This design was run with modified .lib files in place of the original ASAP7 PDK's. Gate delays, capacitances and power were changed (see the excerpt below), so these are not the results of the original ASAP7. The PDK's .lef, .gds and wire RC files are unchanged.

[src/rtl/ip_vector_loader.sv]
// ip_vector_loader: packs WIDTH fp32 words into one vector tagged with a rolling ID.
// Define IP_LOADER_ZERO_PAD_EN to let in_last end a short, zero-padded vector.
module ip_vector_loader #(
  parameter int         WIDTH    = 8,
  parameter logic [7:0] ID_START = 8'h00
) (
  input  logic        clk,
  input  logic        reset,
  input  logic [31:0] in_data,
  input  logic        in_valid,
  input  logic        in_last,
  output logic        in_ready,
  output logic [31:0] out_data [WIDTH-1:0],
  output logic [7:0]  out_id,
  output logic        out_valid
);
  localparam int LW = $clog2(WIDTH);
  typedef enum logic {FILL, EMIT} state_t;
  state_t        state_q;
  logic [LW-1:0] lane_q;
  logic [31:0]   stage_q [WIDTH-1:0];
  logic [31:0]   stage_d [WIDTH-1:0];
  logic [31:0]   data_q  [WIDTH-1:0];
  logic [7:0]    id_q, oid_q;
  logic          valid_q, accept, done_d;
  assign accept    = in_valid && state_q == FILL;
  assign in_ready  = state_q == FILL;
  assign out_data  = data_q;
  assign out_id    = oid_q;
  assign out_valid = valid_q;
`ifndef IP_LOADER_ZERO_PAD_EN
  logic unused_last;
  assign unused_last = in_last;
`endif
  always_comb begin
    stage_d = stage_q;
    done_d  = accept && lane_q == LW'(WIDTH-1);
    if (accept) stage_d[lane_q] = in_data;
`ifdef IP_LOADER_ZERO_PAD_EN
    if (accept && in_last) begin
      done_d = 1'b1;
      for (int j = 0; j < WIDTH; j++) if (LW'(j) > lane_q) stage_d[j] = '0;
    end
`endif
  end
  always_ff @(posedge clk or posedge reset) begin
    if (reset) begin
      state_q <= FILL;
      lane_q  <= '0;
      stage_q <= '{default: '0};
      data_q  <= '{default: '0};
      id_q    <= ID_START;
      oid_q   <= 8'h00;
      valid_q <= 1'b0;
    end else begin
      valid_q <= 1'b0;
      stage_q <= stage_d;
      if (state_q == FILL) begin
        if (accept) begin
          state_q <= done_d ? EMIT : FILL;
          lane_q  <= done_d ? '0 : lane_q + 1'b1;
        end
      end else begin
        data_q  <= stage_q;
        oid_q   <= id_q;
        id_q    <= id_q + 8'd1;
        valid_q <= 1'b1;
        lane_q  <= '0;
        state_q <= FILL;
      end
    end
  end
endmodule

[config.mk]
export PLATFORM = asap7
export DESIGN_NAME = ip_vector_loader
export DESIGN_NICKNAME = d
export VERILOG_FILES = /design/src/rtl/ip_vector_loader.sv
export SDC_FILE = /design/constraint.sdc
export NUM_CORES = 1
export LEC_CHECK = 0
export ABC_CLOCK_PERIOD_IN_PS = 2280
export BUFFER_PORTS_ARGS = -buffer_cell BUFx4_ASAP7_75t_R
export CORE_UTILIZATION = 36
export CORNER = TC
export CTS_CLUSTER_DIAMETER = 10
export CTS_CLUSTER_SIZE = 25
export DETAILED_ROUTE_END_ITERATION = 8
export GPL_TIMING_DRIVEN = 0
export PLACE_DENSITY = 0.57
export SKIP_CTS_REPAIR_TIMING = 1
export SYNTH_ARGS = -nofsm -noshare
export SYNTH_HDL_FRONTEND = slang
export SYNTH_SLANG_ARGS = --single-unit
export TC_NLDM_LIB_FILES = /design/modified/asap7sc7p5t_AO_RVT_TT_nldm_211120.lib /design/modified/asap7sc7p5t_INVBUF_RVT_TT_nldm_220122.lib /design/modified/asap7sc7p5t_OA_RVT_TT_nldm_211120.lib /design/modified/asap7sc7p5t_SIMPLE_RVT_TT_nldm_211120.lib /design/modified/asap7sc7p5t_SEQ_RVT_TT_nldm_220123.lib
[constraint.sdc]
# times in ps, capacitances in fF
create_clock -name clk -period 2280 [get_ports clk]
set_input_delay 114 -clock clk [delete_from_list [all_inputs] [get_ports clk]]
set_output_delay 114 -clock clk [all_outputs]
set_load 0.5 [all_outputs]
[asap7_excerpts/config.mk]
# From asap7/config.mk (excerpt)
# A value set with ?= is a default, which the design's own settings replace.
export DONT_USE_CELLS          = *x1p*_ASAP7* *xp*_ASAP7*
export DONT_USE_CELLS          += SDF* ICG*
export PLACE_DENSITY ?= 0.60
export MIN_ROUTING_LAYER       ?= M2
export MIN_CLK_ROUTING_LAYER   ?= M4
export MAX_ROUTING_LAYER       ?= M7
[asap7_excerpts/tech.lef]
# From asap7/lef/asap7_tech_1x_201209.lef (excerpt)
LAYER M2
  TYPE ROUTING ;
  DIRECTION HORIZONTAL ;
  WIDTH 0.018 ;
  PITCH 0.045 0.036 ;
END M2
LAYER M3
  TYPE ROUTING ;
  DIRECTION VERTICAL ;
  PITCH 0.036 ;
  WIDTH 0.018 ;
END M3
LAYER M4
  TYPE ROUTING ;
  DIRECTION HORIZONTAL ;
  PITCH 0.048 ;
  WIDTH 0.024 ;
END M4
LAYER M5
  TYPE ROUTING ;
  DIRECTION VERTICAL ;
  PITCH 0.048 ;
  WIDTH 0.024 ;
END M5
LAYER M6
  TYPE ROUTING ;
  DIRECTION HORIZONTAL ;
  PITCH 0.064 ;
  WIDTH 0.032 ;
END M6
LAYER M7
  TYPE ROUTING ;
  DIRECTION VERTICAL ;
  PITCH 0.064 ;
  WIDTH 0.032 ;
  TYPE ROUTING ;
  DIRECTION VERTICAL ;
END M7
# From asap7/lef/asap7sc7p5t_28_R_1x_220121a.lef (excerpt)
SITE asap7sc7p5t
  CLASS CORE ;
  SIZE 0.054 BY 0.270 ;
END asap7sc7p5t
[asap7_excerpts/setRC.tcl]
# From asap7/setRC.tcl (excerpt)
# Resistance in kohm and capacitance in fF, per um of wire. Final timing uses extracted values instead.
set_layer_rc -layer M2 -resistance 4.62311E-02 -capacitance 1.84542E-01
set_layer_rc -layer M3 -resistance 3.63251E-02 -capacitance 1.53955E-01
set_layer_rc -layer M4 -resistance 2.03083E-02 -capacitance 1.89434E-01
set_layer_rc -layer M5 -resistance 1.93005E-02 -capacitance 1.71593E-01
set_layer_rc -layer M6 -resistance 1.18619E-02 -capacitance 1.76146E-01
set_layer_rc -layer M7 -resistance 1.25311E-02 -capacitance 1.47030E-01
set_wire_rc -signal -resistance 3.23151E-02 -capacitance 1.73323E-01
set_wire_rc -clock -resistance 5.13971E-02 -capacitance 1.44549E-01
[asap7_excerpts/modified/cells.lib]
/* Modified .lib (not the original ASAP7 values) */
/* Excerpt of the modified library that the flow read. It holds, for a selection of cell families,
   the type with the most instances after synthesis of the first run. It also covers part of the
   worst setup path after layout of the first run. Delay tables are given for some arcs of that
   path, cut to the rows and columns near its slews and loads. Further tables are examples, with
   their first few index points only. Units and nominal conditions, the same in each file, are given
   once. Other cells, attributes and tables are omitted. */
/* /design/modified/asap7sc7p5t_AO_RVT_TT_nldm_211120.lib (modified) */
library (asap7sc7p5t_AO_RVT_TT_nldm_211120) {
  delay_model : table_lookup;
  capacitive_load_unit (1,ff);
  leakage_power_unit : "1pW";
  time_unit : "1ps";
  voltage_unit : "1V";
  input_threshold_pct_fall : 50;
  input_threshold_pct_rise : 50;
  nom_voltage : 0.7;
  output_threshold_pct_fall : 50;
  output_threshold_pct_rise : 50;
  slew_lower_threshold_pct_fall : 10;
  slew_lower_threshold_pct_rise : 10;
  slew_upper_threshold_pct_fall : 90;
  slew_upper_threshold_pct_rise : 90;
  lu_table_template (delay_template_7x7_x1) {
    variable_1 : input_net_transition;
    variable_2 : total_output_net_capacitance;
  }
  cell (AOI21x1_ASAP7_75t_R) {
    area : 0.11664;
    leakage_power () {
      value : 82.5234;
    }
    pin (Y) {
      direction : output;
      function : "(!A1 * !B) + (!A2 * !B)";
      max_capacitance : 23.04;
      timing () {
        related_pin : "A1";
        timing_sense : negative_unate;
        timing_type : combinational;
        cell_rise (delay_template_7x7_x1) {
          index_1 ("5, 10");
          index_2 ("0.36, 0.72, 1.44");
          values ( \
            "6.41471, 7.61434, 9.91942", \
            "7.39385, 8.58211, 10.901" \
          );
        }
      }
    }
    pin (A1) {
      direction : input;
      capacitance : 1.44628;
      rise_capacitance : 1.42848;
      fall_capacitance : 1.44628;
    }
    pin (A2) {
      direction : input;
      capacitance : 1.25228;
      rise_capacitance : 1.25228;
      fall_capacitance : 1.2512;
    }
    pin (B) {
      direction : input;
      capacitance : 1.47468;
      rise_capacitance : 1.47468;
      fall_capacitance : 1.47212;
    }
  }
}
/* /design/modified/asap7sc7p5t_INVBUF_RVT_TT_nldm_220122.lib (modified) */
library (asap7sc7p5t_INVBUF_RVT_TT_nldm_211120) {
  lu_table_template (delay_template_7x7_x1) {
    variable_1 : input_net_transition;
    variable_2 : total_output_net_capacitance;
  }
  cell (BUFx2_ASAP7_75t_R) {
    area : 0.0729;
    leakage_power () {
      value : 92.7697;
    }
    pin (Y) {
      direction : output;
      function : "A";
      max_capacitance : 92.16;
      timing () {
        related_pin : "A";
        timing_sense : positive_unate;
        timing_type : combinational;
        cell_rise (delay_template_7x7_x1) {
          index_1 ("40, 80, 160");
          index_2 ("5.76, 11.52");
          values ( \
            "26.7285, 35.0474", \
            "32.1228, 40.4864", \
            "39.3819, 47.7654" \
          );
        }
      }
    }
    pin (A) {
      direction : input;
      capacitance : 0.721277;
      rise_capacitance : 0.721277;
      fall_capacitance : 0.72121;
    }
  }
  cell (INVx1_ASAP7_75t_R) {
    area : 0.04374;
    leakage_power () {
      value : 29.1605;
    }
    pin (Y) {
      direction : output;
      function : "!A";
      max_capacitance : 46.08;
    }
    pin (A) {
      direction : input;
      capacitance : 0.700519;
      rise_capacitance : 0.700519;
      fall_capacitance : 0.700201;
    }
  }
  cell (INVx2_ASAP7_75t_R) {
    area : 0.05832;
    pin (Y) {
      direction : output;
      function : "!A";
      max_capacitance : 92.16;
      timing () {
        related_pin : "A";
        timing_sense : negative_unate;
        timing_type : combinational;
        cell_rise (delay_template_7x7_x1) {
          index_1 ("20, 40, 80");
          index_2 ("2.88, 5.76, 11.52");
          values ( \
            "18.8204, 26.3912, 40.7834", \
            "25.506, 35.3202, 50.2923", \
            "34.5981, 48.3874, 68.4136" \
          );
        }
        cell_fall (delay_template_7x7_x1) {
          index_1 ("40, 80, 160");
          index_2 ("5.76, 11.52");
          values ( \
            "30.774, 44.1491", \
            "41.4534, 59.3979", \
            "55.1283, 79.7397" \
          );
        }
      }
    }
    pin (A) {
      direction : input;
      capacitance : 1.34788;
      rise_capacitance : 1.34788;
      fall_capacitance : 1.34652;
    }
  }
}
/* /design/modified/asap7sc7p5t_OA_RVT_TT_nldm_211120.lib (modified) */
library (asap7sc7p5t_OA_RVT_TT_nldm_211120) {
  lu_table_template (delay_template_7x7_x1) {
    variable_1 : input_net_transition;
    variable_2 : total_output_net_capacitance;
  }
  power_lut_template (power_template_7x7_x1) {
    variable_1 : input_transition_time;
    variable_2 : total_output_net_capacitance;
  }
  cell (OA21x2_ASAP7_75t_R) {
    area : 0.10206;
    leakage_power () {
      value : 106.693;
    }
    pin (Y) {
      direction : output;
      function : "(A1 * B) + (A2 * B)";
      max_capacitance : 92.16;
      timing () {
        related_pin : "A2";
        timing_sense : positive_unate;
        timing_type : combinational;
        cell_rise (delay_template_7x7_x1) {
          index_1 ("10, 20, 40");
          index_2 ("1.44, 2.88");
          values ( \
            "15.5908, 18.1992", \
            "17.8079, 20.4401", \
            "21.6251, 24.2934" \
          );
        }
      }
      internal_power () {
        related_pin : "B";
        when : "(!A1 * A2)";
        rise_power (power_template_7x7_x1) {
          index_1 ("5, 10, 20");
          index_2 ("1.44, 2.88, 5.76");
          values ( \
            "0.197377, 0.206915, 0.216592", \
            "0.193169, 0.20242, 0.212344", \
            "0.188414, 0.192696, 0.203475" \
          );
        }
      }
    }
    pin (A1) {
      direction : input;
      capacitance : 0.532497;
      rise_capacitance : 0.525259;
      fall_capacitance : 0.532497;
    }
    pin (A2) {
      direction : input;
      capacitance : 0.561495;
      rise_capacitance : 0.560567;
      fall_capacitance : 0.561495;
    }
    pin (B) {
      direction : input;
      capacitance : 0.549748;
      rise_capacitance : 0.549748;
      fall_capacitance : 0.542507;
    }
  }
}
/* /design/modified/asap7sc7p5t_SIMPLE_RVT_TT_nldm_211120.lib (modified) */
library (asap7sc7p5t_SIMPLE_RVT_TT_nldm_211120) {
  lu_table_template (delay_template_7x7_x1) {
    variable_1 : input_net_transition;
    variable_2 : total_output_net_capacitance;
  }
  power_lut_template (power_template_7x7_x1) {
    variable_1 : input_transition_time;
    variable_2 : total_output_net_capacitance;
  }
  cell (AND2x2_ASAP7_75t_R) {
    area : 0.08748;
    leakage_power () {
      value : 85.378;
    }
    pin (Y) {
      direction : output;
      function : "(A * B)";
      max_capacitance : 92.16;
      timing () {
        related_pin : "A";
        timing_sense : positive_unate;
        timing_type : combinational;
        cell_rise (delay_template_7x7_x1) {
          index_1 ("5, 10");
          index_2 ("1.44, 2.88, 5.76");
          values ( \
            "20.014, 23.7046, 30.1166", \
            "21.2616, 24.941, 31.3777" \
          );
        }
      }
    }
    pin (A) {
      direction : input;
      capacitance : 0.478493;
      rise_capacitance : 0.478493;
      fall_capacitance : 0.465402;
    }
    pin (B) {
      direction : input;
      capacitance : 0.521059;
      rise_capacitance : 0.520765;
      fall_capacitance : 0.521059;
    }
  }
  cell (NAND2x1_ASAP7_75t_R) {
    area : 0.08748;
    leakage_power () {
      value : 74.8131;
    }
    pin (Y) {
      direction : output;
      function : "(!A) + (!B)";
      max_capacitance : 46.08;
      timing () {
        related_pin : "A";
        timing_sense : negative_unate;
        timing_type : combinational;
        cell_rise (delay_template_7x7_x1) {
          index_1 ("5, 10, 20");
          index_2 ("0.72, 1.44");
          values ( \
            "8.61299, 11.0733", \
            "10.0368, 12.5778", \
            "13.0731, 15.5662" \
          );
        }
      }
      internal_power () {
        related_pin : "B";
        rise_power (power_template_7x7_x1) {
          index_1 ("5, 10, 20");
          index_2 ("0.72, 1.44");
          values ( \
            "0.242369, 0.25201", \
            "0.232834, 0.240388", \
            "0.223401, 0.229149" \
          );
        }
      }
    }
    pin (A) {
      direction : input;
      capacitance : 0.960478;
      rise_capacitance : 0.960478;
      fall_capacitance : 0.925352;
    }
    pin (B) {
      direction : input;
      capacitance : 0.960621;
      rise_capacitance : 0.959178;
      fall_capacitance : 0.960621;
    }
  }
  cell (OR2x2_ASAP7_75t_R) {
    area : 0.08748;
    leakage_power () {
      value : 66.0818;
    }
    pin (Y) {
      direction : output;
      function : "(A) + (B)";
      max_capacitance : 92.16;
    }
    pin (A) {
      direction : input;
      capacitance : 0.521919;
      rise_capacitance : 0.510322;
      fall_capacitance : 0.521919;
    }
    pin (B) {
      direction : input;
      capacitance : 0.536387;
      rise_capacitance : 0.536387;
      fall_capacitance : 0.535146;
    }
  }
  cell (OR5x1_ASAP7_75t_R) {
    area : 0.11664;
    pin (Y) {
      direction : output;
      function : "(A) + (B) + (C) + (D) + (E)";
      max_capacitance : 46.08;
      timing () {
        related_pin : "A";
        timing_sense : positive_unate;
        timing_type : combinational;
        cell_fall (delay_template_7x7_x1) {
          index_1 ("40, 80, 160");
          index_2 ("5.76, 11.52, 23.04");
          values ( \
            "80.3953, 104.452, 149.047", \
            "91.4607, 115.257, 160.037", \
            "107.12, 131.574, 176.654" \
          );
        }
      }
    }
    pin (A) {
      direction : input;
      capacitance : 0.532161;
      rise_capacitance : 0.532161;
      fall_capacitance : 0.530756;
    }
    pin (B) {
      direction : input;
      capacitance : 0.483757;
      rise_capacitance : 0.471901;
      fall_capacitance : 0.483757;
    }
    pin (C) {
      direction : input;
      capacitance : 0.482046;
      rise_capacitance : 0.46985;
      fall_capacitance : 0.482046;
    }
    pin (D) {
      direction : input;
      capacitance : 0.482695;
      rise_capacitance : 0.470752;
      fall_capacitance : 0.482695;
    }
    pin (E) {
      direction : input;
      capacitance : 0.521122;
      rise_capacitance : 0.508314;
      fall_capacitance : 0.521122;
    }
  }
  cell (TIEHIx1_ASAP7_75t_R) {
    area : 0.04374;
    leakage_power () {
      value : 0.341965;
    }
    pin (H) {
      direction : output;
      function : "1";
    }
  }
  cell (XOR2x2_ASAP7_75t_R) {
    area : 0.16038;
    leakage_power () {
      value : 102.897;
    }
    pin (Y) {
      direction : output;
      function : "(A * !B) + (!A * B)";
      max_capacitance : 92.16;
      timing () {
        related_pin : "A";
        timing_sense : positive_unate;
        timing_type : combinational;
        when : "!B";
        cell_rise (delay_template_7x7_x1) {
          index_1 ("5, 10");
          index_2 ("1.44, 2.88, 5.76");
          values ( \
            "17.022, 19.9089, 24.8565", \
            "17.9134, 20.7983, 25.7458" \
          );
        }
      }
    }
    pin (A) {
      direction : input;
      capacitance : 0.994504;
      rise_capacitance : 0.906279;
      fall_capacitance : 0.994504;
    }
    pin (B) {
      direction : input;
      capacitance : 1.04979;
      rise_capacitance : 1.04979;
      fall_capacitance : 1.04148;
    }
  }
}
/* /design/modified/asap7sc7p5t_SEQ_RVT_TT_nldm_220123.lib (modified) */
library (asap7sc7p5t_SEQ_RVT_TT_nldm_220123) {
  lu_table_template (delay_template_7x7) {
    variable_1 : input_net_transition;
    variable_2 : total_output_net_capacitance;
  }
  power_lut_template (passive_power_template_7x1) {
    variable_1 : input_transition_time;
  }
  cell (DFFASRHQNx1_ASAP7_75t_R) {
    area : 0.37908;
    leakage_power () {
      value : 112.536;
    }
    pin (QN) {
      direction : output;
      function : "IQN";
      max_capacitance : 46.08;
      timing () {
        related_pin : "CLK";
        timing_sense : non_unate;
        timing_type : rising_edge;
        cell_rise (delay_template_7x7) {
          index_1 ("10, 20");
          index_2 ("2.88, 5.76, 11.52");
          values ( \
            "79.4092, 96.1977, 125.089", \
            "83.4117, 100.194, 129.11" \
          );
        }
      }
    }
    pin (CLK) {
      direction : input;
      capacitance : 0.486044;
      rise_capacitance : 0.486044;
      fall_capacitance : 0.484151;
      internal_power () {
        when : "(!D * !RESETN * !SETN * !QN)";
        rise_power (passive_power_template_7x1) {
          index_1 ("5, 10, 20");
          values ( \
            "0.216281, 0.213927, 0.209975" \
          );
        }
      }
    }
    pin (D) {
      direction : input;
      capacitance : 0.589763;
      rise_capacitance : 0.589763;
      fall_capacitance : 0.586693;
    }
    pin (RESETN) {
      direction : input;
      capacitance : 0.776779;
      rise_capacitance : 0.776779;
      fall_capacitance : 0.77419;
    }
    pin (SETN) {
      direction : input;
      capacitance : 1.13342;
      rise_capacitance : 1.1311;
      fall_capacitance : 1.13342;
    }
    ff (IQN,IQNN) {
      clear : "!SETN";
      clocked_on : "CLK";
      next_state : "!D";
      preset : "!RESETN";
    }
  }
}
The following results are with the modified .lib, not the original.
### Word level (Yosys, flattened, before mapping)

Index checks and enable logic that the tools add are counted.

* bits of input ports: 36
* logic and storage cells: 41
* register bits: 533

* bitwise logic cells: 1
* add/subtract/negate cells: 2
* $lt $le $gt $ge: 2
* reductions and logical operators: 4
* multiplexer cells: 10
* eq/ne operators: 1

Operator list (number)
* $bwmux W256: 1
* $demux W32 S3: 1
* $mux W32: 1
* $mux W3: 3
* $add A8 B1 Y8 const B: 1
* $lt A3 B4 Y1 const B: 1
* $mux W1: 4
* $add A3 B1 Y3 const B: 1
* $eq A3 B3 Y1 const B: 1
* $ge A3 B1 Y1 const B: 1
* $logic_and A1 B1 Y1: 3
* $reduce_bool A2 Y1: 1
* $not A1 Y1: 1

### Logic depth before layout (Yosys ltp)

Gate-level depths: netlist of the first run.

* depth in word-level cells: 6
* mapped depth: 7
* mapped depth without buffers: 4

### Worst setup path after synthesis of the first run

OpenSTA, ideal clock, no wires.

* path kind: input port to flip-flop
* from: input port in_valid
* to: register stage_q[224] in the netlist's numbering
* required time: 2258.1 ps
* path slack: 1982.8 ps
* arrival: 275.4 ps
* buffers on the path: 1
* setup time: 21.9 ps
* cell stages on the path: 5
* path through: INVx2 > OR5x1 > INVx2 > BUFx2 > OA21x2

* cells in the longest elaborated chain, start to end: 1

RTL lines
* start, declared: line 10 `input logic in_valid,`
* $logic_and A1 B1 Y1: line 26 `assign accept = in_valid && state_q == FILL;`
* end signal, assigned: line 57 `stage_q <= stage_d;`
* end, declared: line 21 `logic [31:0] stage_q [WIDTH-1:0];`

No other way between the ends.
A chain may end at the register's enable or synchronous reset.

### Worst setup path after layout of the first run

* from: register state_q
* to: register stage_q[242] in the netlist's numbering

* cells in the longest elaborated chain, start to end: 2

RTL lines
* start, declared: line 19 `state_t state_q;`
* start signal, assigned: line 60 `state_q <= done_d ? EMIT : FILL;`
* $not A1 Y1
* $logic_and A1 B1 Y1: line 26

No other way between the ends.

### Cells and area after synthesis of the first run, for the excerpt's cell types

Cells by type
* DFFASRHQNx1: number 533, total area 202.050 µm²
* OA21x2: number 520, total area 53.071 µm²
* NAND2x1: number 490, total area 42.865 µm²
* INVx1: number 300, total area 13.122 µm²
* BUFx2: number 113, total area 8.238 µm²
* OR2x2: number 34, total area 2.974 µm²
* XOR2x2: number 6, total area 0.962 µm²
* AND2x2: number 3, total area 0.262 µm²
* INVx2: number 3, total area 0.175 µm²
* OR5x1: number 2, total area 0.233 µm²
* AOI21x1: number 1, total area 0.117 µm²
* TIEHIx1: number 1, total area 0.044 µm²
* other types (6): number 17, total area 1.750 µm²
* all cells: number 2023, total area 325.863 µm²

### Slew, load and delay along the final worst setup path of the first run

With extracted wires. A load is pins plus wire; the timer also models wire resistance, so a delay can differ from the table's value at that load.

* path kind: flip-flop to flip-flop
* launch clock arrival: 80.8 ps

Arc by arc
* DFFASRHQNx1: pins CLK to QN, edge in and out rise to rise, input wire delay 0.0 ps, input transition 17.7 ps, load 4.19 fF, cell delay 89.8 ps
* INVx2: pins A to Y, edge in and out rise to fall, input wire delay 0.8 ps, input transition 62.2 ps, load 9.14 fF, cell delay 44.3 ps
* OR5x1: pins A to Y, edge in and out fall to fall, input wire delay 1.7 ps, input transition 61.1 ps, load 5.94 fF, cell delay 86.3 ps
* INVx2: pins A to Y, edge in and out fall to rise, input wire delay 1.3 ps, input transition 63.9 ps, load 6.52 fF, cell delay 45.2 ps
* BUFx2: pins A to Y, edge in and out rise to rise, input wire delay 1.4 ps, input transition 55.8 ps, load 8.53 fF, cell delay 31.0 ps
* OA21x2: pins A2 to Y, edge in and out rise to rise, input wire delay 4.0 ps, input transition 34.7 ps, load 0.65 fF, cell delay 19.2 ps

* arrival: 405.8 ps
* required time: 2333.8 ps
* path slack: 1928.0 ps

The following results are with the modified .lib, not the original.
==> run metrics, run 1 <==
ordered cell list for the critical path INVx2 -> OR5x1 -> INVx2 -> BUFx2 -> OA21x2; Worst setup SP type register; Post-DRT Antenna Nets 0; critical path peak fanout 10; CTS tree built; Clk pin slew, worst setup/hold paths 18 ps; Synth Register Bits 533; slack of the critical path 1928 ps; Final Max Slew Viols 0; Die ar. 1030 um2; total chip power 1.103 mW; core area 899.8 um2; Setup crit end kind register; period utilization 0.1544; Worst Skew 12.77 ps; Initial DRC Count 364; synthesized area per cell 0.1611 um2; Leakage 162.3 nW; slowest CP cell DFFASRHQNx1; Post-DP HPWL 6.036 mm; Final Hold Vio Count 0; routed via count 21190; clk sinks 533; HP Class primary input to async pin; Die W 32.09 um; die height 32.09 um; VDD IR max 0.001042 V; Hold WS 47.82 ps; CTS Buf Count 29; run status completed; Cell variety after synth 18; Max Root-Sink Buffers 3; Placement Cell Area 393.6 um2; vias per cell 6.641; I/O pin total 302; synth warn 1; Synth Instances 2023; CTS H-tree lvls 1; IO buf count 300; crit-path max cell delay 90 ps; Synth area leader DFFASRHQNx1; RSZ-0062 raised after global routing false; Layout Nets 2936; synthesized area 325.9 um2; Skew-Pair Late Insertion Delay 81 ps; max cap viols 0; Final GP Congestion 0.5563; pre-CTS setup slack 1927 ps; vias in the first global route 19390; Design Area, Final 405.9 um2; Root Driver BUFx8; share of the synthesized area in the top cell type 0.6200; Slew headroom 0.7011; PD cells 2718 nW/um2; GRT Util Overall 0.09157; register area share after synthesis 0.6200; first-pass GRT wire length 11.82 mm; Critical Setup Path Class register to register; TritonRoute pass-1 iters 4; Worst EP required 2334 ps; Slew @ Worst Pin 95.66 ps; Finish-stage setup viols 0; final WL 7.959 mm; minimum clock period 352.0 ps; largest net degree at the start of global routing 47; Finished Core Util 0.4511; remaining global-route overflow 0; layout cell share with drive strength beyond 1 0.3563; ANT cells 0; area added between synthesis and finish 24.55%; top cells by area, synth DFFASRHQNx1 62%, OA21x2 16%, NAND2x1 13%; Initial Util 0.3621; # DRC 0; fmax 2841 MHz; WL per Instance 2.494 um; row count 111; Crit path top cell by count INVx2; Worst EP arrival 406 ps
==> worst paths after layout <==
check                      depth (start not counted)  slack (ps)    startpoint             to
min in group clk                                   2          54    in_data[4]     stage_q[4]
hold reg to reg                                    2          65  stage_q[134]  out_data[134]
setup / recovery                                   5        1928       state_q   stage_q[242]
setup reg to reg                                   5        1928       state_q   stage_q[242]
max in group asynchronous                          7        2036         reset    out_data[5]
hold / removal                                     3          48         reset  out_data[115]
==> sequential cells by signal, indices dropped and copies added (netlist names) <==
name	flops
id_q	8
lane_q	3
out_data	256
out_id	8
out_valid	1
stage_q	256
state_q	1
==> cell type report <==
cell class	count	area, um2
plain buffers	114	8.325
clock buffers	33	9.944
clock inverters	11	2.362
fillers	4444	494.0
inverters	303	13.34
multi-input cells	1072	102.1
flip-flops and latches	533	202.1
well taps	278	8.106
tie cells	533	23.31
repair buffers	314	36.28
==> where the power goes <==
part	switching, mW	internal (mW)	leakage, nW	total (mW)
sequential	0.0762	0.387	39.5	0.464
combinational	0.188	0.271	111	0.460
clock	0.109	0.0709	11.7	0.180
==> layer usage <==
layer	track usage	routed length, um
M5	0.01610	214
M3	0.1894	3935
M7	0	0
M2	0.2226	3169
M4	0.02003	639
M6	0	0
==> Yosys cell counts <==
cell type and number:
AND2x2 3, AND3x1 1, AOI21x1 1, BUFx2 113
BUFx3 1, DFFASRHQNx1 533, INVx1 300, INVx2 3
NAND2x1 490, OA21x2 520, OAI21x1 3, OR2x2 34
OR3x1 5, OR4x1 6, OR5x1 2, TIEHIx1 1
XNOR2x1 1, XOR2x2 6
==> layout by cell type, fill, tap and decap left out, types with 5 or more instances in the layout <==
cell type and count:
DFFASRHQNx1 533, TIEHIx1 533, OA21x2 520, NAND2x1 490
INVx1 300, BUFx4 300, BUFx2 113, OR2x2 34
BUFx16f 33, BUFx24 10, OR4x1 6, XOR2x2 6
OR3x1 5
==> kinds of logic after synthesis <==
group	share of synthesized area
flops	0.6200
simple gates	0.1457
compound gates	0.1643
xor+xnor	0.003490
buf+inv	0.06635
other cells	0.0001342
==> worst max-delay path: cells and delay by family, from the launching register on <==
family	cells	cell delay, ps
buffers and inverters	3	121
DFF	1	90
and+or+nand+nor	1	86
AOI/OAI and AO/OA	1	19
==> metrics by stage <==
stage	TNS (ps)	instances
floorplan	0	2555
global placement	-154807	3133
detailed placement	0	3147
CTS	0	3191
global route	0	3191
finish	0	3191
No activity file was read; power rests on OpenSTA's default activity.
==> inputs of run 2 (changes only) <==
--- a/config.mk
+++ b/config.mk
@@ -5,7 +5,7 @@
 export SDC_FILE = /design/constraint.sdc
 export NUM_CORES = 1
 export LEC_CHECK = 0
-export ABC_CLOCK_PERIOD_IN_PS = 2280
+export ABC_CLOCK_PERIOD_IN_PS = 330
 export BUFFER_PORTS_ARGS = -buffer_cell BUFx4_ASAP7_75t_R
 export CORE_UTILIZATION = 36
 export CORNER = TC
==> constraint.sdc (replaced) <==
# times in ps, capacitances in fF
create_clock -name clk -period 330 [get_ports clk]
set_input_delay 16.5 -clock clk [delete_from_list [all_inputs] [get_ports clk]]
set_output_delay 16.5 -clock clk [all_outputs]
set_load 0.5 [all_outputs]
The following results are with the modified .lib, not the original.
==> run metrics, run 2 (synthesis results as in run 1) <==
run status finished, violations left; failing checks slew limit; TNS Setup 0 ps (unchanged); Critical Setup Path Class register to register; Initial Util 0.3621 (unchanged); CTS Buf Count 30 (+3.4%); area added between synthesis and finish 27.53%; CTS H-tree lvls 1 (unchanged); Finish-stage setup viols 0 (unchanged); PD cells 18630 nW/um2 (+590%); HP Class primary input to register; core area 899.8 um2 (unchanged); critical path peak fanout 10 (unchanged); routed via count 22000 (+3.8%); commonest non-fill, non-tap cells in the layout 533 x DFFASRHQNx1, 533 x TIEHIx1, 520 x OA21x2; Final Hold Vio Count 0 (unchanged); slowest CP cell DFFASRHQNx1; Root Driver BUFx8; Setup crit start lane_q[0]; ANT cells 0 (unchanged); WP buf/inv 3 (unchanged); P_int 5.100 mW (+600%); CP Depth 7 (+2); WL per Instance 2.396 um (-3.9%); Crit path top cell by count BUFx2; Die W 32.09 um (unchanged); vias per cell 6.551 (-1.3%); die height 32.09 um (unchanged); Post-DRT Antenna Nets 0 (unchanged); CP delay by family, top simple AND/OR/NAND/NOR gates; largest net degree at the start of global routing 141 (+200%); period utilization 0.9755 (+0.8211); Max Root-Sink Buffers 3 (unchanged); Initial DRC Count 429 (+18%); Leakage 167.3 nW (+3.1%); TritonRoute pass-1 iters 4 (unchanged); CP Capture Point stage_q[148]; Setup crit end kind register; RSZ-0062 raised after global routing false; Worst EP arrival 377 ps (-29 ps); fmax 3106 MHz (+9.3%); clock share of power 0.167 (+0.004); vias in the first global route 19340 (-0.24%); IO buf count 300 (unchanged); Final GP Congestion 0.5535 (-0.50%); ordered cell list for the critical path NAND2x1 -> OR4x1 -> BUFx2 -> BUFx2 -> NAND2x1 -> OA21x2 -> BUFx2; CTS tree built; Final Max Slew Viols 97 (+97); Worst EP required 385 ps (-1949 ps); Clk pin slew, worst setup/hold paths 14 ps (-3 ps); register-to-register setup slack 8 ps (-1920 ps); Reg power frac 0.413 (-0.007); Finished Core Util 0.4618 (+0.01079); # DRC 0 (unchanged); Comb power frac 0.420 (+0.003); Post-DP HPWL 5.852 mm (-3.0%); layout cell share with drive strength beyond 1 0.3909 (+0.03458); clk sinks 533 (unchanged); first-pass GRT wire length 11.70 mm (-1.0%); GRT Util Overall 0.09011 (-0.001465); RR Endpoint stage_q[148]; Slew headroom -0.2050 (-0.9061); Worst Skew 14.21 ps (+1.440 ps); Die ar. 1030 um2 (unchanged); Slew @ Worst Pin 385.6 ps (+290.0 ps); final WL 8.046 mm (+1.1%); worst-case reg-to-reg path depth 7 (+2); remaining global-route overflow 0 (unchanged); Skew-Pair Late Insertion Delay 84 ps (+3 ps); RR Startpoint lane_q[0]; Worst setup SP type register; row count 111 (unchanged); Layout Nets 3096 (+5.4%); Sw Ratio 0.3414 (+0.002937); Hold WS 0.7846 ps (-47.03 ps); Psw 2.643 mW (+610%); VDD IR max 0.006775 V (+550%); minimum clock period 321.9 ps (-30.08 ps); I/O pin total 302 (unchanged); max cap viols 0 (unchanged); crit-path max cell delay 100 ps (+10 ps)
-- run 2: cell count changes in the layout (fill, tap and decap cells not counted), moves of 2 or more --
cell	delta
INVx5	+3
BUFx16f	-4
BUFx2	+164
INVx1	+2
BUFx3	+4
CKINVDCx6p67	-3
BUFx24	-5
INVx3	+4
-- run 2: worst reg2reg max path, stage by stage (launching register included) --
cell and delay, ps:
DFFASRHQNx1 100, NAND2x1 28, OR4x1 58, BUFx2 32, BUFx2 36, NAND2x1 18, OA21x2 17, BUFx2 12
-- run 2: power groups by stage --
stage / clock, mW / sequential, mW / combinational [mW]
global route: 1.36 / 3.25 / 3.43
global placement: 0 / 3.25 / 3.14
CTS: 1.31 / 3.21 / 3.19
detailed placement: 0 / 3.24 / 3.17
floorplan: 0 / 3.18 / 2.22
finish: 1.29 / 3.20 / 3.25
-- run 2: per-layer routing --
| metal | GRT usage | vias to the layer above | wire length (um) |
|---|---|---|---|
| M2 | 0.2206 | 12870 | 3204 |
| M3 | 0.1860 | 1143 | 4008 |
| M1 | - | 7756 | - |
| M4 | 0.01955 | 228 | 604 |
| M7 | 0 | - | 0 |
| M5 | 0.01486 | 0 | 228 |
| M6 | 0 | 0 | 0 |
-- run 2: worst min-delay path by stage --
| stage | from | to | slack [ps] | depth (start not counted) |
|---|---|---|---|---|
| final | in_data[9] | stage_q[137] | 0.8 | 5 |
| after global routing | in_data[9] | stage_q[41] | -0.2 | 5 |
| after CTS | reset | out_data[116] | -63 | 2 |
| after detailed placement | reset | out_data[116] | 30 | 2 |
| after global placement | in_data[24] | stage_q[120] | 43 | 2 |
| after floorplan | in_data[0] | stage_q[0] | 19 | 1 |
-- run 2: cell type report --
type | instances | area [um2]
timing repair buffer | 473 | 45.11
sequential | 533 | 202.1
inverter | 303 | 13.82
clock buffer | 34 | 10.06
tap | 278 | 8.106
fill | 4549 | 484.2
buffer | 114 | 8.325
multi-input combinational | 1072 | 102.2
clock inverter | 18 | 2.624
tie | 533 | 23.31
-- run 2: per-stage QoR --
stage | std cells | instance area [um2] | setup WS (ps) | power [mW]
after floorplan | 2555 | 349.4 | 23.76 | 5.403
after detailed placement | 3137 | 390.1 | -3.672 | 6.411
after global routing | 3358 | 415.6 | 0.1448 | 8.032
final | 3358 | 415.6 | 8.079 | 7.743
after global placement | 3133 | 388.2 | -150.0 | 6.392
after CTS | 3189 | 402.8 | -18.32 | 7.709
==> inputs of run 3 (changes only) <==
--- a/config.mk
+++ b/config.mk
@@ -5,6 +5,7 @@
 export SDC_FILE = /design/constraint.sdc
 export NUM_CORES = 1
 export LEC_CHECK = 0
+export ABC_AREA = 1
 export ABC_CLOCK_PERIOD_IN_PS = 330
 export BUFFER_PORTS_ARGS = -buffer_cell BUFx4_ASAP7_75t_R
 export CORE_UTILIZATION = 36
@@ -12,7 +13,6 @@
 export CTS_CLUSTER_DIAMETER = 10
 export CTS_CLUSTER_SIZE = 25
 export DETAILED_ROUTE_END_ITERATION = 8
-export GPL_TIMING_DRIVEN = 0
 export PLACE_DENSITY = 0.57
 export SKIP_CTS_REPAIR_TIMING = 1
 export SYNTH_ARGS = -nofsm -noshare
The following results are with the modified .lib, not the original.
==> run metrics, run 3 <==
vias per cell 6.485 (-1.0%); top cells by area, synth DFFASRHQNx1 61%, NOR2x1 7.2%, AO21x1 7.0%; ordered cell list for the critical path BUFx5 -> BUFx10 -> BUFx6f; largest net degree at the start of global routing 110 (-22%); ANT cells 0 (unchanged); final WL 7.467 mm (-7.2%); pre-CTS setup slack 49.42 ps (+53.09 ps); Max Root-Sink Buffers 3 (unchanged); core area 904.7 um2 (+0.54%); Comb power frac 0.426 (+0.006); CTS H-tree lvls 1 (unchanged); Synth area leader DFFASRHQNx1; clk sinks 533 (unchanged); Initial Util 0.3643 (+0.002150); M2 WL 3.058 mm (-4.6%); die height 32.26 um (+0.53%); TritonRoute pass-1 iters 4 (unchanged); layout cell share with drive strength beyond 1 0.2470 (-0.1439); PD cells 18400 nW/um2 (-1.2%); share of the synthesized area in the top cell type 0.6131 (-0.006967); synthesized area per cell 0.1566 um2 (-2.8%); vias in the first global route 19050 (-1.5%); Layout Nets 3087 (-0.29%); Primary FF master, synth DFFASRHQNx1; row count 111 (unchanged); Worst setup SP type register; P_int 4.664 mW (-8.5%); Finish-stage setup viols 1 (+1); Synth Instances 2105 (+4.1%); Design Area, Final 410.8 um2 (-1.2%); Skew-Pair Late Insertion Delay 77 ps (-6 ps); crit-path max cell delay 83 ps (-17 ps); Slew @ Worst Pin 318.6 ps (-66.98 ps); fmax 2865 MHz (-7.8%); Final Max Slew Viols 0 (-100%); Final Hold Vio Count 0 (unchanged); highest routed layer M5; RSZ-0062 raised after global routing false; failing checks setup timing; run status finished, violations left; Cell Count, Final, Fillers Out 3343 (-0.45%); # DRC 0 (unchanged); VDD IR max 0.006618 V (-2.3%); first-pass GRT wire length 11.08 mm (-5.3%); HP Class primary input to register; synth warn 1 (unchanged); Die W 32.26 um (+0.53%); Synth Register Bits 533 (unchanged); Setup crit end kind output pin; slowest CP cell DFFASRHQNx1; period utilization 1.058 (+0.08203); commonest non-fill, non-tap cells in the layout 533 x DFFASRHQNx1, 533 x TIEHIx1, 372 x INVx1; IO buf count 300 (unchanged); remaining global-route overflow 0 (unchanged); Finished Core Util 0.4541 (-0.007764); I/O pin total 302 (unchanged); clock share of power 0.159 (-0.008); Clk pin slew, worst setup/hold paths 15 ps (about the same); Slew headroom 0.004282 (+0.2093); minimum clock period 349.0 ps (+27.07 ps); Placement Cell Area 388.1 um2 (-0.51%); Root Driver BUFx8; routed via count 21680 (-1.5%); Initial DRC Count 545 (+27%); most frequent cell after synthesis DFFASRHQNx1; dpl cells 3139 (+0.064%); most frequent cells after synthesis 533 x DFFASRHQNx1, 370 x INVx1, 272 x NOR2x1, 264 x AO21x1, 197 x NAND2x1; area added between synthesis and finish 24.65%; WL per Instance 2.234 um (-6.8%); Async SR Flop Fraction 1.000 (unchanged); max cap viols 0 (unchanged); Leakage 152.2 nW (-9.1%); Final GP Congestion 0.5424 (-2.0%); fillers 4531 (-0.40%); Post-DRT Antenna Nets 0 (unchanged); DR WL M3 3.459 mm (-14%); Hold WS 2.880 ps (+2.096 ps); Worst Skew 9.366 ps (-4.848 ps); Psw 2.895 mW (+9.5%); Die ar. 1040 um2 (+1.1%); slack of the critical path -18.99 ps (-27.07 ps); Critical Setup Path Class register to output pin; TNS Setup -18.99 ps (-18.99 ps); Reg power frac 0.415 (+0.002); Worst EP required 314 ps (-72 ps); Worst EP arrival 332 ps (-45 ps); CTS Buf Count 28 (-6.7%); WL M4 760 um (+26%); register area share after synthesis 0.6131 (-0.006967); Cell variety after synth 20 (+2); Post-DP HPWL 5.011 mm (-14%); CTS tree built; critical path peak fanout 99 (+89); Sw Ratio 0.3830 (+0.04164); synthesized area 329.6 um2 (+1.1%); GRT Util Overall 0.08328 (-0.006828); total chip power 7.559 mW (-2.4%)
run 3: changes by cell type after synthesis, moves of 34 or more:
cell     change
NAND2x1    -293
OR2x2       -34
OA21x2     -324
NOR2x1     +272
AO21x1     +264
OAI21x1    +129
INVx1       +70
run 3: cell families after synthesis:
group / synth area share
AOI/OAI and AO/OA: 0.1782
xor gates and xnor gates: 0.001947
buffers and inverters: 0.07662
DFF: 0.6131
other: 0.0001327
and+or+nand+nor: 0.1300
run 3: worst paths after layout:
check                       startpoint             to  slack [ps]  cells after the start
max in group asynchronous        reset   out_data[11]         158                      5
min                        in_data[30]    stage_q[94]           3                      5
max                            state_q       in_ready         -19                      3
max reg2reg                    state_q  out_data[212]          20                      5
min reg2reg                  out_id[0]      out_id[0]          63                      1
min in group asynchronous        reset   stage_q[238]           4                      4
run 3: power by group through the flow:
stage / clock (mW) / sequential [mW] / combinational, mW
after detailed placement: 0 / 3.17 / 3.15
after global placement: 0 / 3.17 / 3.12
after floorplan: 0 / 3.13 / 2.23
after global routing: 1.28 / 3.19 / 3.41
final: 1.20 / 3.14 / 3.22
after CTS: 1.23 / 3.14 / 3.17
run 3: cell type report:
cell class / count / area (um2) / share of cell area
sequential: 533 / 202.1 / 0.4919
multi-input combinational: 1081 / 102.2 / 0.2488
timing repair buffer: 500 / 47.30 / 0.1151
tie: 533 / 23.31 / 0.05675
inverter: 374 / 16.93 / 0.04121
clock buffer: 33 / 9.739 / 0.02371
tap: 278 / 8.106 / 0.01973
clock inverter: 11 / 1.137 / 0.002768
run 3: per-layer routing:
metal,GRT usage,vias to the layer above
M1,-,7792
M2,0.2145,12500
M3,0.1600,1184
M4,0.02278,204
M5,0.01343,0
M6,0,0
M7,0,-
run 3: critical path: cells and delay by family (launching register included):
| family | cells | cell delay [ps] |
|---|---|---|
| buffers and inverters | 3 | 90 |
| flip-flops | 1 | 83 |
